<file path="src/rtl/uart_tx_engine.sv">
// UART transmit engine: byte FIFO feeding an 8-bit, LSB-first serialiser
// with optional parity, timed by a 16x oversample baud tick.
//
// Ports:
//   pclk, presetn            clock, asynchronous active-low reset
//   baud_tick                one-cycle pulse at OSR x the bit rate
//   write_en, data_tx        push strobe and byte
//   tx_thr_val               threshold select (level = tx_thr_val * 4)
//   ip_en                    transmitter enable
//   parity_en, parity_type   parity append enable, 0 = even / 1 = odd
//   tx                       serial line, idle high
//   tx_thr                   FIFO level at or below threshold
//   tx_full, tx_empty        FIFO occupancy flags
//   tx_busy                  frame in progress
module uart_tx_engine #(
    parameter int DEPTH = 16,
    parameter int OSR   = 16
) (
    input  logic       pclk,
    input  logic       presetn,
    input  logic       baud_tick,
    input  logic       write_en,
    input  logic [7:0] data_tx,
    input  logic [1:0] tx_thr_val,
    input  logic       ip_en,
    input  logic       parity_en,
    input  logic       parity_type,
    output logic       tx,
    output logic       tx_thr,
    output logic       tx_full,
    output logic       tx_empty,
    output logic       tx_busy
);

    localparam int PW = $clog2(DEPTH);
    localparam int CW = PW + 1;
    localparam int TW = $clog2(OSR);

    typedef enum logic [2:0] {
        IDLE,
        START,
        DATA,
        PARITY,
        STOP
    } state_t;

    logic [7:0]    mem [DEPTH];
    logic [PW-1:0] wr_ptr;
    logic [PW-1:0] rd_ptr;
    logic [CW-1:0] count;
    logic [CW-1:0] level;
    logic [7:0]    head;

    state_t        state;
    state_t        state_nxt;
    logic [7:0]    shift;
    logic [7:0]    shift_nxt;
    logic [TW-1:0] tick_cnt;
    logic [2:0]    bit_idx;
    logic          par_en_q;
    logic          par_bit;
    logic          tx_nxt;
    logic          busy_nxt;

    logic          push;
    logic          pop;
    logic          bit_done;

    assign head     = mem[rd_ptr];
    assign level    = CW'({tx_thr_val, 2'b00});
    // A push is gated on the live count, so an overflowing byte is dropped
    // even when a pop happens on the same edge.
    assign push     = write_en & (count != CW'(DEPTH));
    assign pop      = (state == IDLE) & ip_en & ~tx_empty;
    assign bit_done = baud_tick & (tick_cnt == TW'(OSR - 1));

    // ---------------- FIFO storage ----------------
    always_ff @(posedge pclk) begin
        if (push) begin
            mem[wr_ptr] <= data_tx;
        end
    end

    // Flags are registered from the count before this edge's update, so a
    // push or pop shows up on the flags one edge after it happens.
    always_ff @(posedge pclk or negedge presetn) begin
        if (!presetn) begin
            wr_ptr   <= '0;
            rd_ptr   <= '0;
            count    <= '0;
            tx_full  <= 1'b0;
            tx_empty <= 1'b1;
            tx_thr   <= 1'b0;
        end else begin
            if (push) begin
                wr_ptr <= wr_ptr + PW'(1);
            end
            if (pop) begin
                rd_ptr <= rd_ptr + PW'(1);
            end
            count    <= count + CW'(push) - CW'(pop);
            tx_full  <= (count == CW'(DEPTH));
            tx_empty <= (count == '0);
            tx_thr   <= ip_en & (count <= level);
        end
    end

    // ---------------- frame datapath ----------------
    always_comb begin
        shift_nxt = shift;
        if (pop) begin
            shift_nxt = head;
        end else if ((state == DATA) && bit_done) begin
            shift_nxt = {1'b0, shift[7:1]};
        end
    end

    always_ff @(posedge pclk or negedge presetn) begin
        if (!presetn) begin
            shift    <= '0;
            tick_cnt <= '0;
            bit_idx  <= '0;
            par_en_q <= 1'b0;
            par_bit  <= 1'b0;
        end else begin
            shift <= shift_nxt;
            if (pop) begin
                // Parity settings are frozen for the whole frame here.
                tick_cnt <= '0;
                bit_idx  <= '0;
                par_en_q <= parity_en;
                par_bit  <= (^head) ^ parity_type;
            end else if ((state != IDLE) && baud_tick) begin
                tick_cnt <= bit_done ? '0 : tick_cnt + TW'(1);
                if ((state == DATA) && bit_done) begin
                    bit_idx <= bit_idx + 3'd1;
                end
            end
        end
    end

    // ---------------- frame FSM ----------------
    always_ff @(posedge pclk or negedge presetn) begin
        if (!presetn) begin
            state   <= IDLE;
            tx      <= 1'b1;
            tx_busy <= 1'b0;
        end else begin
            state   <= state_nxt;
            tx      <= tx_nxt;
            tx_busy <= busy_nxt;
        end
    end

    always_comb begin
        state_nxt = state;
        unique case (state)
            IDLE: begin
                if (pop) begin
                    state_nxt = START;
                end
            end
            START: begin
                if (bit_done) begin
                    state_nxt = DATA;
                end
            end
            DATA: begin
                if (bit_done && (bit_idx == 3'd7)) begin
                    state_nxt = par_en_q ? PARITY : STOP;
                end
            end
            PARITY: begin
                if (bit_done) begin
                    state_nxt = STOP;
                end
            end
            STOP: begin
                if (bit_done) begin
                    state_nxt = IDLE;
                end
            end
            default: state_nxt = IDLE;
        endcase
    end

    // Line level is decided from the next state so tx changes on the same
    // edge as the state it belongs to.
    always_comb begin
        tx_nxt   = 1'b1;
        busy_nxt = (state_nxt != IDLE);
        unique case (state_nxt)
            IDLE:    tx_nxt = 1'b1;
            START:   tx_nxt = 1'b0;
            DATA:    tx_nxt = shift_nxt[0];
            PARITY:  tx_nxt = par_bit;
            STOP:    tx_nxt = 1'b1;
            default: tx_nxt = 1'b1;
        endcase
    end

endmodule

</file>
<file path="config.mk">
export PLATFORM = asap7
export DESIGN_NAME = uart_tx_engine
export DESIGN_NICKNAME = d
export VERILOG_FILES = /design/src/rtl/uart_tx_engine.sv
export SDC_FILE = /design/constraint.sdc
export NUM_CORES = 1
export LEC_CHECK = 0
export BUFFER_PORTS_ARGS = -buffer_cell BUFx3_ASAP7_75t_R
export CORE_AREA = 1 1 17.3 17.5
export CORNER = TC
export CTS_BUF_LIST = BUFx4_ASAP7_75t_R
export DETAILED_ROUTE_END_ITERATION = 16
export DIE_AREA = 0 0 18.3 18.5
export GPL_TIMING_DRIVEN = 0
export HOLD_SLACK_MARGIN = 15.0
export PLACE_DENSITY = 0.72
export SYNTH_ARGS = -nofsm -noshare
export SYNTH_HDL_FRONTEND = slang
export SYNTH_SLANG_ARGS = --single-unit
</file>
<file path="constraint.sdc">
# times in ps, capacitances in fF
create_clock -name pclk -period 325 [get_ports pclk]
set_input_delay 65 -clock pclk [delete_from_list [all_inputs] [get_ports pclk]]
set_output_delay 65 -clock pclk [all_outputs]
set_load 3 [all_outputs]
</file>
## Word level (Yosys, flattened, before mapping)

Memories as Yosys holds them, arrays and structs flattened.
Index checks and enable logic that the tools add are counted.

- Add/sub/neg operators: 6
- Eq/ne operators: 11
- Bitwise logic cells: 7
- Mux-type cells: 18
- Magnitude comparators: 1
- Reductions and logical operators: 11

Operators by type and width:

| cell | count |
|---|---|
| two-way mux 3 bit | 9 |
| two-way mux 8 bit | 2 |
| one-hot mux 3 bit (5 select lines) | 1 |
| adder 4 x 1 -> 4 bit, second input constant | 3 |
| == test 3 x 2 -> 1 bit, second input constant | 4 |
| two-way mux 4 bit | 3 |
| parity 8 bit | 1 |
| == test 3 x 1 -> 1 bit, second input constant | 2 |
| == test 3 bit, second input constant | 2 |
| nonzero test 3 bit | 2 |
| adder 5 x 1 -> 5 bit | 1 |
| AND 1 bit | 5 |
| == test 5 bit, second input constant | 1 |
| less-or-equal comparator 5 x 4 -> 1 bit | 1 |
| zero test 5 bit | 1 |
| inequality test 5 bit, second input constant | 1 |
| subtractor 5 x 1 -> 5 bit | 1 |
| == test 4 bit, second input constant | 1 |
| nonzero test 2 bit | 2 |
| adder 3 x 1 -> 3 bit, second input constant | 1 |
| logical AND 1 bit | 3 |
| zero test 3 bit | 1 |
| one-hot mux 1 bit (3 select lines) | 1 |
| two-way mux 1 bit | 2 |
| 3 further kinds | 3 |

- Logic and storage cells: 70
- Input bits: 17
- Register bits: 38
- Memories kept: 1
- Output and inout port bits: 5
- Bits in writable memories: 128

Memory list:

| name | words | bits a word | rd ports | clocked after Yosys merged registers in | write ports | line | source |
|---|---|---|---|---|---|---|---|
| mem | 16 | 8 | 1 | 0 | 1 | 47 | `logic [7:0] mem [DEPTH];` |

## Logic depth before layout (Yosys ltp)

Gate-level depths: netlist (run 1).

- Depth after elaboration: 7
- Mapped depth: 12
- Gate-level depth less buffers: 11

## Least setup slack after synthesis (run 1)

OpenSTA, ideal clock, no wires.

- Kind: register to register
- From: register count[1]
- To: register count[4]
- Setup slack: -48.5 ps
- Data required time: 306.2 ps
- Cell stages (with the launch flop): 13
- Setup time: 18.8 ps
- Clock period less this slack: 373.5 ps
- Path buffers: 1
- Arrival: 354.6 ps
- Cells stage by stage: DFFASRHQNx1 > AND3x1 > AND3x1 > NOR2x1 > BUFx2 > XNOR2x2 > OR2x2 > FAx1 > INVx1 > AND4x1 > INVx1 > OA21x2 > XNOR2x2

- Longest elaborated chain between the ends: 4

RTL lines:

| element | line | source |
|---|---|---|
| start: declaration | 50 | `logic [CW-1:0] count;` |
| start signal: assignment | 101 | `count <= count + CW'(push) - CW'(pop);` |
| inequality test 5 bit | 73 | `assign push = write_en & (count != CW'(DEPTH));` |
| AND 1 bit | 73 |  |
| adder 5 x 1 -> 5 bit * | 101 |  |
| subtractor 5 x 1 -> 5 bit * | 101 |  |

Every way passes the cells marked *; elsewhere a longest branch is shown, timed or not.
A chain may end at the register's enable or synchronous reset.

## Worst setup path after layout (run 1)

- From: register rd_ptr[0]
- To: register par_bit

- Longest elaborated chain between the ends: 3

RTL lines:

| element | line | source |
|---|---|---|
| start: declaration | 49 | `logic [PW-1:0] rd_ptr;` |
| start signal: assignment | 99 | `rd_ptr <= rd_ptr + PW'(1);` |
| memory read (16 x 8 bit) | -- |  |
| parity 8 bit | 132 | `par_bit <= (^head) ^ parity_type;` |
| XOR 1 bit | 132 |  |
| end signal: assignment | 132 |  |
| end: declaration | 61 | `logic par_bit;` |

No other way between the ends.

==> results.json, run 1 <==
{
  "critical_path_class": "reg2reg",
  "path_clk_slew_ps": 40,
  "synth_area_um2": 115,
  "drt-initial-drc-count": 249,
  "slew_viol_final": 0,
  "critPathMostFrequentCell": "BUFx12f",
  "nNetsFinal": 998,
  "dieArea_um2": 339,
  "path_buf_inv": 4,
  "ys_seq_elements": 166,
  "ys_async_sr_fraction_pct": 22.9,
  "clkLatencyLatePin_ps": 84,
  "slew_headroom_pct": 57.6,
  "cts_htree_levels": 4,
  "die_width_um": 18.3,
  "final_util_pct": 50.8,
  "cpMaxStageDelayCell": "DFFASRHQNx1",
  "holdCritPathClass": "in2reg",
  "finalHoldViolCount": 0,
  "clockBufferDepth": 2,
  "ys_types": 42,
  "cp.depth": 12,
  "yosys-top-cells-area": "DFFHQNx1 (32%), DFFASRHQNx1 (13%), AO21x1 (12%), NOR2x1 (10%), NAND2x1 (5.6%)",
  "place_inst": 1034,
  "min_period_over_period_pct": 123,
  "fin_cells": 1113,
  "drt_wl_total_um": 2360,
  "nFillCells": 1332,
  "syn_inst": 856,
  "first_pass_iters": 4,
  "arrival_ps": 461,
  "via_per_inst": 7.03,
  "crit_family": "compound AO/OA/AOI/OAI gates",
  "grt_pass1_vias": 6974,
  "synth_warnings": 1,
  "drcViolationCount": 0,
  "cpPeakStageDelay_ps": 76,
  "syn_area_per_cell_um2": 0.134,
  "hpwl_um": 1730,
  "end_kind": "flop",
  "post-route-min-period_ps": 401,
  "crit_chain": "BUFx6f -> INVx5 -> BUFx12f -> BUFx12f -> NAND2x1 -> AO33x2 -> OA21x2 -> AO21x2 -> XOR2x2 -> XNOR2x1 -> OA211x2 -> AOI221x1",
  "post_drt_wl_per_cell_um": 2.12,
  "die_y_um": 18.5,
  "clock.fmax_mhz": 2490,
  "coreArea_um2": 263,
  "via_count": 7827,
  "worstPathRequired_ps": 385,
  "grt-ovfl-total": 0,
  "syn_to_final_growth_pct": 16.3,
  "synth-main-ff-cell": "DFFHQNx1",
  "skew_ps": 9.39,
  "cts.sinks": 166,
  "cts_tree": "built",
  "hold_depth": 3,
  "violations": "negative setup slack",
  "yosys-top-cells-count": "AO21x1 (153), NOR2x1 (138), DFFHQNx1 (128), NAND2x1 (74), INVx1 (60)",
  "drv_cap": 0,
  "ioPinCount": 22,
  "drtAntennaViolNets": 0,
  "rsz0062_at_grt": "true",
  "power_density_nw_per_um2": 26800,
  "critPathMaxFanout": 6,
  "grt_max_degree": 32,
  "portBuffers": 21,
  "power.leakage_nw": 103,
  "cts_buffers": 17,
  "grt_use_total_pct": 8.43,
  "rows": 60,
  "cts_root_buf": "BUFx4",
  "worst-slew-pin-transition_ps": 136,
  "yosysMostFrequentCell": "AO21x1",
  "drive_gt1_share_pct": 30.7,
  "rr_worst_depth": 12,
  "worst_slack_ps": -76.1,
  "power_mw": 3.58,
  "finalSetupViolCount": 3,
  "start_util_pct": 43.7,
  "status": "finished, violations left",
  "place_congestion": 0.596,
  "ir_drop_mv": 14.0,
  "grt_pass1_wl_um": 3630,
  "diodes": 0,
  "critPathLaunchType": "flop",
  "yosys.area.top_type_share_pct": 32.5,
  "yosysTopAreaCell": "DFFHQNx1",
  "seq_area_frac_synth_pct": 45.0
}
[registers in the layout (all words and copies together) (netlist names)]
signal,flops
bit_idx,3
count,5
mem,128
par_bit,1
par_en_q,1
rd_ptr,4
shift,8
state,3
tick_cnt,4
tx,1
tx_busy,1
tx_empty,1
tx_full,1
tx_thr,1
wr_ptr,4
[worst register-to-register path, stage delays in order, from the launching register on]
cell and delay [ps]:
DFFASRHQNx1 76, BUFx6f 32, INVx5 16, BUFx12f 19
BUFx12f 22, NAND2x1 10, AO33x2 40, OA21x2 25
AO21x2 31, XOR2x2 33, XNOR2x1 23, OA211x2 38
AOI221x1 16
[layer usage]
metal  wire length, um  vias up  GRT usage [%]  part of all wire (%)
M1                   -     3060              -                     -
M2                 953     4348           20.1                    40
M3                1190      390           17.6                    51
M4                 177       29           1.70                   7.5
M5                  33        0           1.56                   1.4
M6                   0        0              0                     0
M7                   0        -              0                     0
[path summary, 6_finish.rpt]
kind                                         from                      to  slack, ps
setup reg to reg            rd_ptr[0]$_DFFE_PN0P_     par_bit$_DFFE_PN0P_        -76
hold reg to reg            bit_idx[2]$_DFFE_PN0P_  bit_idx[2]$_DFFE_PN0P_         62
hold / removal                         data_tx[5]    mem[10][5]$_DFFE_PP_         19
min in group asynchronous                 presetn   rd_ptr[3]$_DFFE_PN0P_         22
max in group asynchronous                 presetn    shift[6]$_DFFE_PN0P_        206
setup / recovery            rd_ptr[0]$_DFFE_PN0P_     par_bit$_DFFE_PN0P_        -76
[metrics by stage]
stage / cell area, um^2 / setup TNS [ps] / worst slack (ps) / hold WS (ps)
detailed placement: 122 / -1712 / -72.2 / 63.8
global placement: 122 / -1518 / -72.5 / 62.9
CTS: 132 / -114 / -70.3 / 15.3
global route: 134 / -147 / -82.6 / 16.9
floorplan: 117 / -100 / -37.2 / 38.3
finish: 134 / -111 / -76.1 / 19.2
[repair_timing]
action / 4_1_cts / 5_1_grt
setup buffers: 22 / 17
setup endpoints to repair: 112 / 96
gates resized for setup: 22 / 28
hold buffers: 16 / 2
gates cloned: 3 / 0
endpoints found under the hold margin: 87 / 2
pin swaps: 12 / 11
[where the power goes]
part	total (mW)	internal, mW	switching, mW
combinational	1.79	0.969	0.818
clock	0.416	0.136	0.280
sequential	1.38	1.14	0.236
[layout make-up]
cell class | instances | area (um^2) | share of cell area, %
Clock inverter | 15 | 4.07 | 3.04
Buffer | 45 | 5.12 | 3.83
Multi-Input combinational cell | 569 | 56.1 | 42.0
Tie cell | 38 | 1.66 | 1.24
Sequential cell | 166 | 51.7 | 38.7
Tap cell | 120 | 3.50 | 2.62
Timing Repair Buffer | 81 | 7.00 | 5.23
Inverter | 62 | 2.80 | 2.09
Clock buffer | 17 | 1.74 | 1.30
[kinds of logic after synthesis]
family | share of synthesized area (%)
simple gates | 23.3
buf+inv | 6.91
flops | 45.0
compound gates | 21.7
xor+xnor | 2.67
fa+ha+maj | 0.406
other cells | 0.0380
[layout by cell type (no fill, tap or decap), types with 5 or more instances in the layout]
| cell | count |
|---|---|
| BUFx6f | 11 |
| OR2x2 | 10 |
| BUFx2 | 37 |
| TIEHIx1 | 38 |
| XOR2x2 | 5 |
| BUFx4 | 17 |
| BUFx3 | 64 |
| OA33x2 | 5 |
| AO33x2 | 8 |
| AND2x4 | 5 |
| BUFx4f | 9 |
| OAI21x1 | 12 |
| NOR2x1 | 137 |
| DFFHQNx1 | 128 |
| OR3x1 | 9 |
| OAI22x1 | 5 |
| INVx1 | 60 |
| AND3x1 | 14 |
| NAND2x1 | 73 |
| AND2x2 | 30 |
| OA21x2 | 13 |
| DFFASRHQNx1 | 38 |
| XNOR2x2 | 12 |
| AOI21x1 | 5 |
| OA211x2 | 41 |
| AO21x1 | 150 |
Note: power is estimated with default switching activity, not from simulation.
==> run 2: changes to the inputs <==
--- a/config.mk
+++ b/config.mk
@@ -13,7 +13,7 @@
 export DIE_AREA = 0 0 18.3 18.5
 export GPL_TIMING_DRIVEN = 0
 export HOLD_SLACK_MARGIN = 15.0
-export PLACE_DENSITY = 0.72
+export PLACE_DENSITY_LB_ADDON = 0.3
 export SYNTH_ARGS = -nofsm -noshare
 export SYNTH_HDL_FRONTEND = slang
 export SYNTH_SLANG_ARGS = --single-unit
==> constraint.sdc (replaced) <==
# times in ps, capacitances in fF
create_clock -name pclk -period 510 [get_ports pclk]
set_input_delay 102 -clock pclk [delete_from_list [all_inputs] [get_ports pclk]]
set_output_delay 102 -clock pclk [all_outputs]
set_load 3 [all_outputs]
==> results.json, run 2 (synthesis gave the netlist of run 1 again) <==
{
  "drv_cap": 0,
  "power_switching_mw": 0.825,
  "clockBufferDepth": 2,
  "path_clk_slew_ps": 31,
  "internal_power_mw": 1.37,
  "cts.sinks": 166,
  "grt-ovfl-total": 0,
  "dieArea_um2": 339,
  "critical_path_class": "reg2reg",
  "finalHoldViolCount": 0,
  "grt_use_total_pct": 9.08,
  "post-route-min-period_ps": 409,
  "via_per_inst": 7.35,
  "critPathLaunchType": "flop",
  "ioPinCount": 22,
  "sw_frac_of_total_pct": 37.6,
  "design_area_um2": 126,
  "power.leakage_nw": 93.0,
  "start_util_pct": 43.7,
  "worst-slew-pin-transition_ps": 117,
  "slew_viol_final": 0,
  "nNetsFinal": 951,
  "place_congestion": 0.584,
  "mostFrequentLayoutCells": "AO21x1 (153), NOR2x1 (138), DFFHQNx1 (128), NAND2x1 (74), INVx1 (60)",
  "die_y_um": 18.5,
  "min_period_over_period_pct": 80.2,
  "die_width_um": 18.3,
  "first_pass_iters": 4,
  "post_drt_wl_per_cell_um": 2.38,
  "cts-resized-gates": 0,
  "worstPathRequired_ps": 573,
  "end_kind": "flop",
  "cp.depth": 10,
  "fin_cells": 1066,
  "cpMaxStageDelayCell": "DFFASRHQNx1",
  "seqPwrFrac_pct": 40.3,
  "drt-initial-drc-count": 196,
  "rows": 60,
  "final_common_cell": "AO21x1",
  "holdCritPathClass": "in2async",
  "syn_to_final_growth_pct": 9.61,
  "skew_ps": 7.01,
  "drtAntennaViolNets": 0,
  "power_density_nw_per_um2": 17400,
  "diodes": 0,
  "slew_headroom_pct": 63.3,
  "timing.rr.start": "rd_ptr[0]$_DFFE_PN0P_",
  "cts_root_buf": "BUFx4",
  "critPathMostFrequentCell": "OA211x2",
  "hpwl_um": 1780,
  "grt_pass1_vias": 6819,
  "portBuffers": 21,
  "drive_gt1_share_pct": 26.1,
  "largest_register_ffs": 128,
  "startpoint": "rd_ptr[0]$_DFFE_PN0P_",
  "crit_family": "compound AO/OA/AOI/OAI gates",
  "clkPwrFrac_pct": 10.8,
  "crit_chain": "BUFx6f -> BUFx2 -> BUFx2 -> OA211x2 -> OA211x2 -> NOR2x1 -> XNOR2x2 -> OA21x2 -> OA211x2 -> AOI221x1",
  "cts_setup_buffers": 0,
  "coreArea_um2": 263,
  "place_inst": 1034,
  "placed_area_um2": 122,
  "cts-hold-fix-buffers": 0,
  "clock.fmax_mhz": 2450,
  "cpPeakStageDelay_ps": 64,
  "nFillCells": 1367,
  "path_buf_inv": 3,
  "drcViolationCount": 0,
  "clkLatencyLatePin_ps": 80,
  "power_mw": 2.20,
  "status": "finished, final reports clean",
  "top_regs": "mem x128, shift x8, count x5",
  "grt_max_degree": 39,
  "cts_tree": "built",
  "cts_htree_levels": 4,
  "critPathMaxFanout": 10,
  "regMostFlops": "mem",
  "cts_buffers": 17,
  "rsz0062_at_grt": "false",
  "grt_pass1_wl_um": 3800,
  "p_comb_share_pct": 48.9,
  "via_count": 7830,
  "setup_tns_ps": 0,
  "rr_worst_depth": 10,
  "finalSetupViolCount": 0,
  "drt_wl_total_um": 2540,
  "ir_drop_mv": 7.60,
  "arrival_ps": 472
}
-- run 2: changes by cell type in the layout (fill, tap and decap cells not counted), sizes merged --
cell,before,now
BUF,143,97
CKINVDC,10,4
INV,67,72
-- run 2: path summary, 6_finish.rpt --
path                                      endpoint  slack (ps)
min in group pclk                 tx_thr$_DFF_PN0_          34
setup reg to reg               par_bit$_DFFE_PN0P_         101
max in group asynchronous       tx_empty$_DFF_PN1_         414
setup / recovery               par_bit$_DFFE_PN0P_         101
hold reg to reg                   tx_thr$_DFF_PN0_          62
hold / removal             tick_cnt[1]$_DFFE_PN0P_          30
-- run 2: worst register-to-register path: cells and delay by family, from the launching register on --
family	cells	stage delay (ps)
AOI/OAI and AO/OA	5	150
xor gates and xnor gates	1	41
buffers and inverters	3	118
DFF	1	64
and+or+nand+nor	1	21
-- run 2: per-stage QoR --
stage / hold WS, ps / util, % / setup WS [ps]
after floorplan: 60.9 / - / 113
after global placement: 62.9 / 46.3 / 87.4
after detailed placement: 63.4 / 46.3 / 85.8
after CTS: 31.5 / 47.9 / 106
after global routing: 28.4 / 47.9 / 92.2
final: 30.1 / 47.9 / 101
-- run 2: power by group through the flow --
stage / Clock, mW / Combinational [mW] / Sequential (mW)
after floorplan: 0 / 0.928 / 0.886
after global placement: 0 / 1.05 / 0.904
after detailed placement: 0 / 1.06 / 0.903
after CTS: 0.239 / 1.06 / 0.887
after global routing: 0.250 / 1.11 / 0.900
final: 0.238 / 1.07 / 0.886
-- run 2: cell type report --
cell class              count  area, um^2  share of cell area, %
clock buffers              18        1.84                   1.46
tie cells                  38        1.66                   1.32
multi-input cells         569        55.3                   43.9
flip-flops and latches    166        51.7                   41.0
inverters                  62        2.78                   2.21
clock inverters            14        2.26                   1.79
plain buffers              58        5.16                   4.09
repair buffers             21        1.84                   1.46
well taps                 120        3.50                   2.78
-- run 2: per-layer routing --
layer | routed length (um) | GRT usage (%) | part of all wire (%)
M6 | 0 | 0 | 0
M4 | 263 | 2.67 | 10
M5 | 35 | 1.68 | 1.4
M7 | 0 | 0 | 0
M2 | 1040 | 22.4 | 41
M3 | 1200 | 17.6 | 47
==> run 3: changes to the inputs <==
==> constraint.sdc (replaced) <==
# times in ps, capacitances in fF
create_clock -name pclk -period 360 [get_ports pclk]
set_input_delay 72 -clock pclk [delete_from_list [all_inputs] [get_ports pclk]]
set_output_delay 72 -clock pclk [all_outputs]
set_load 3 [all_outputs]
==> results.json, run 3 (synthesis gave the netlist of run 1 again) <==
{
  "status": "finished, violations left",
  "violations": "negative setup slack",
  "power_density_nw_per_um2": 24800,
  "holdCritPathClass": "in2async",
  "multi_input_area_um2": 55.4,
  "power.leakage_nw": 99.5,
  "ir_drop_mv": 10.6,
  "first_pass_iters": 4,
  "power_switching_mw": 1.20,
  "internal_power_mw": 2.03,
  "top_regs": "mem x128, shift x8, count x5",
  "mostFrequentLayoutCells": "AO21x1 (153), NOR2x1 (138), DFFHQNx1 (128), NAND2x1 (73), INVx1 (60)",
  "ioPinCount": 22,
  "die_width_um": 18.3,
  "place_congestion": 0.578,
  "sw_frac_of_total_pct": 37.2,
  "design_area_um2": 130,
  "diodes": 0,
  "regMostFlops": "mem",
  "dieArea_um2": 339,
  "finalSetupViolCount": 1,
  "path_clk_slew_ps": 31,
  "clkLatencyLatePin_ps": 81,
  "clkPwrFrac_pct": 10.7,
  "critPathMaxFanout": 5,
  "finalHoldViolCount": 0,
  "nFillCells": 1339,
  "worst-slew-pin-transition_ps": 117,
  "cts_htree_levels": 4,
  "placed_area_um2": 122,
  "drtAntennaViolNets": 0,
  "post_drt_wl_per_cell_um": 2.35,
  "wl_m4_um": 228,
  "drt-initial-drc-count": 202,
  "largest_register_ffs": 128,
  "grt_max_degree": 39,
  "slew_headroom_pct": 63.3,
  "cts.sinks": 166,
  "min_period_over_period_pct": 110,
  "seq_area_um2": 51.7,
  "drt_wl_total_um": 2590,
  "via_per_inst": 7.30,
  "via_count": 8059,
  "worstPathRequired_ps": 420,
  "cpPeakStageDelay_ps": 68,
  "drcViolationCount": 0,
  "nNetsFinal": 989,
  "grt_use_total_pct": 9.12,
  "coreArea_um2": 263,
  "drt-m2-wl_um": 1060,
  "route.m3.wl_um": 1260,
  "critical_path_class": "reg2reg",
  "grt_pass1_vias": 6907,
  "drv_cap": 0,
  "p_comb_share_pct": 50.7,
  "crit_chain": "BUFx3 -> BUFx6f -> BUFx12f -> NAND2x1 -> OA211x2 -> OR3x1 -> OA211x2 -> NOR2x1 -> XNOR2x2 -> OA21x2 -> OA211x2 -> AOI221x1",
  "drive_gt1_share_pct": 29.3,
  "final_common_cell": "AO21x1",
  "portBuffers": 21,
  "cts_root_buf": "BUFx4",
  "seqPwrFrac_pct": 38.5,
  "post-route-min-period_ps": 397,
  "cts_tree": "built",
  "arrival_ps": 457,
  "hpwl_um": 1790,
  "grt_pass1_wl_um": 3830,
  "place_inst": 1034,
  "clockBufferDepth": 2,
  "cts_buffers": 17,
  "end_kind": "flop",
  "die_y_um": 18.5,
  "start_util_pct": 43.7,
  "rsz0062_at_grt": "true",
  "fin_cells": 1104,
  "rows": 60,
  "skew_ps": 6.68,
  "critPathLaunchType": "flop",
  "cpMaxStageDelayCell": "DFFASRHQNx1",
  "clock.fmax_mhz": 2520,
  "grt-ovfl-total": 0,
  "critPathMostFrequentCell": "OA211x2",
  "syn_to_final_growth_pct": 13.3,
  "slew_viol_final": 0,
  "worst_slack_ps": -37.1
}
[run 3: cell count changes in the layout (fill, tap and decap cells not counted), moves of 2 or more]
cell and change:
INVx8 +2, BUFx12f +5, BUFx6f +4, INVx4 -2, INVx6 +2, BUFx3 +27
BUFx2 +2, CKINVDCx5p33 -2, AND3x2 +2, AND3x1 -2
[run 3: worst paths after layout]
check                                  startpoint                endpoint  slack, ps  cells after the start
hold reg to reg            bit_idx[2]$_DFFE_PN0P_  bit_idx[2]$_DFFE_PN0P_         62                      1
setup reg to reg            rd_ptr[0]$_DFFE_PN0P_     par_bit$_DFFE_PN0P_        -37                     12
min in group pclk                           ip_en        tx_thr$_DFF_PN0_         20                      3
hold / removal                            presetn        tx_thr$_DFF_PN0_         18                      2
max in group asynchronous                 presetn            tx$_DFF_PN1_        279                      2
setup / recovery            rd_ptr[0]$_DFFE_PN0P_     par_bit$_DFFE_PN0P_        -37                     12
[run 3: final cells by class]
class / instances / share of cell area [%]
buffer: 57 / 4.41
multi-input combinational: 569 / 42.5
clock buffer: 17 / 1.33
tap: 120 / 2.69
inverter: 62 / 2.14
timing repair buffer: 60 / 4.34
sequential: 166 / 39.7
tie: 38 / 1.28
clock inverter: 15 / 1.60
[run 3: routing by layer]
layer | GRT usage (%) | up-vias | part of all wire, %
M1 | - | 3041 | -
M4 | 1.78 | 66 | 8.8
M6 | 0 | 0 | 0
M7 | 0 | - | 0
M5 | 1.66 | 0 | 1.6
M3 | 18.1 | 469 | 49
M2 | 22.9 | 4483 | 41
[run 3: power by group through the flow]
stage	clock network [mW]	logic [mW]	registers, mW
2_1_floorplan	0	1.32	1.26
6_report	0.347	1.64	1.24
3_3_place_gp	0	1.50	1.28
3_5_place_dp	0	1.51	1.28
5_1_grt	0.362	1.70	1.26
4_1_cts	0.348	1.54	1.25
[run 3: timing repair]
item / 4_1_cts / 5_1_grt
cloned: 0 / 3
endpoints found under the setup margin: 7 / 14
resized for setup: 3 / 21
pin swaps: 5 / 16
setup buffers: 13 / 13
hold buffers: 8 / 2
endpoints found under the hold margin: 53 / 4
[run 3: stage by stage]
stage	util (%)	hold slack (ps)	setup slack (ps)	total power [mW]	TNS, ps
finish	49.5	17.5	-37.1	3.23	-37.1
floorplan	-	45.3	-2.24	2.58	-4.26
global placement	46.4	63.0	-39.3	2.78	-89.5
CTS	48.6	15.3	-33.9	3.14	-33.9
global route	49.5	16.0	-45.9	3.32	-51.7
detailed placement	46.4	63.5	-42.1	2.79	-102
[run 3: worst max-delay path: cells and delay by family (launching register included)]
family	cells	cell delay (ps)
AO/OA/AOI/OAI	5	143
flip-flops	1	68
buffers and inverters	3	63
AND/OR/NAND/NOR	3	59
XOR/XNOR	1	40
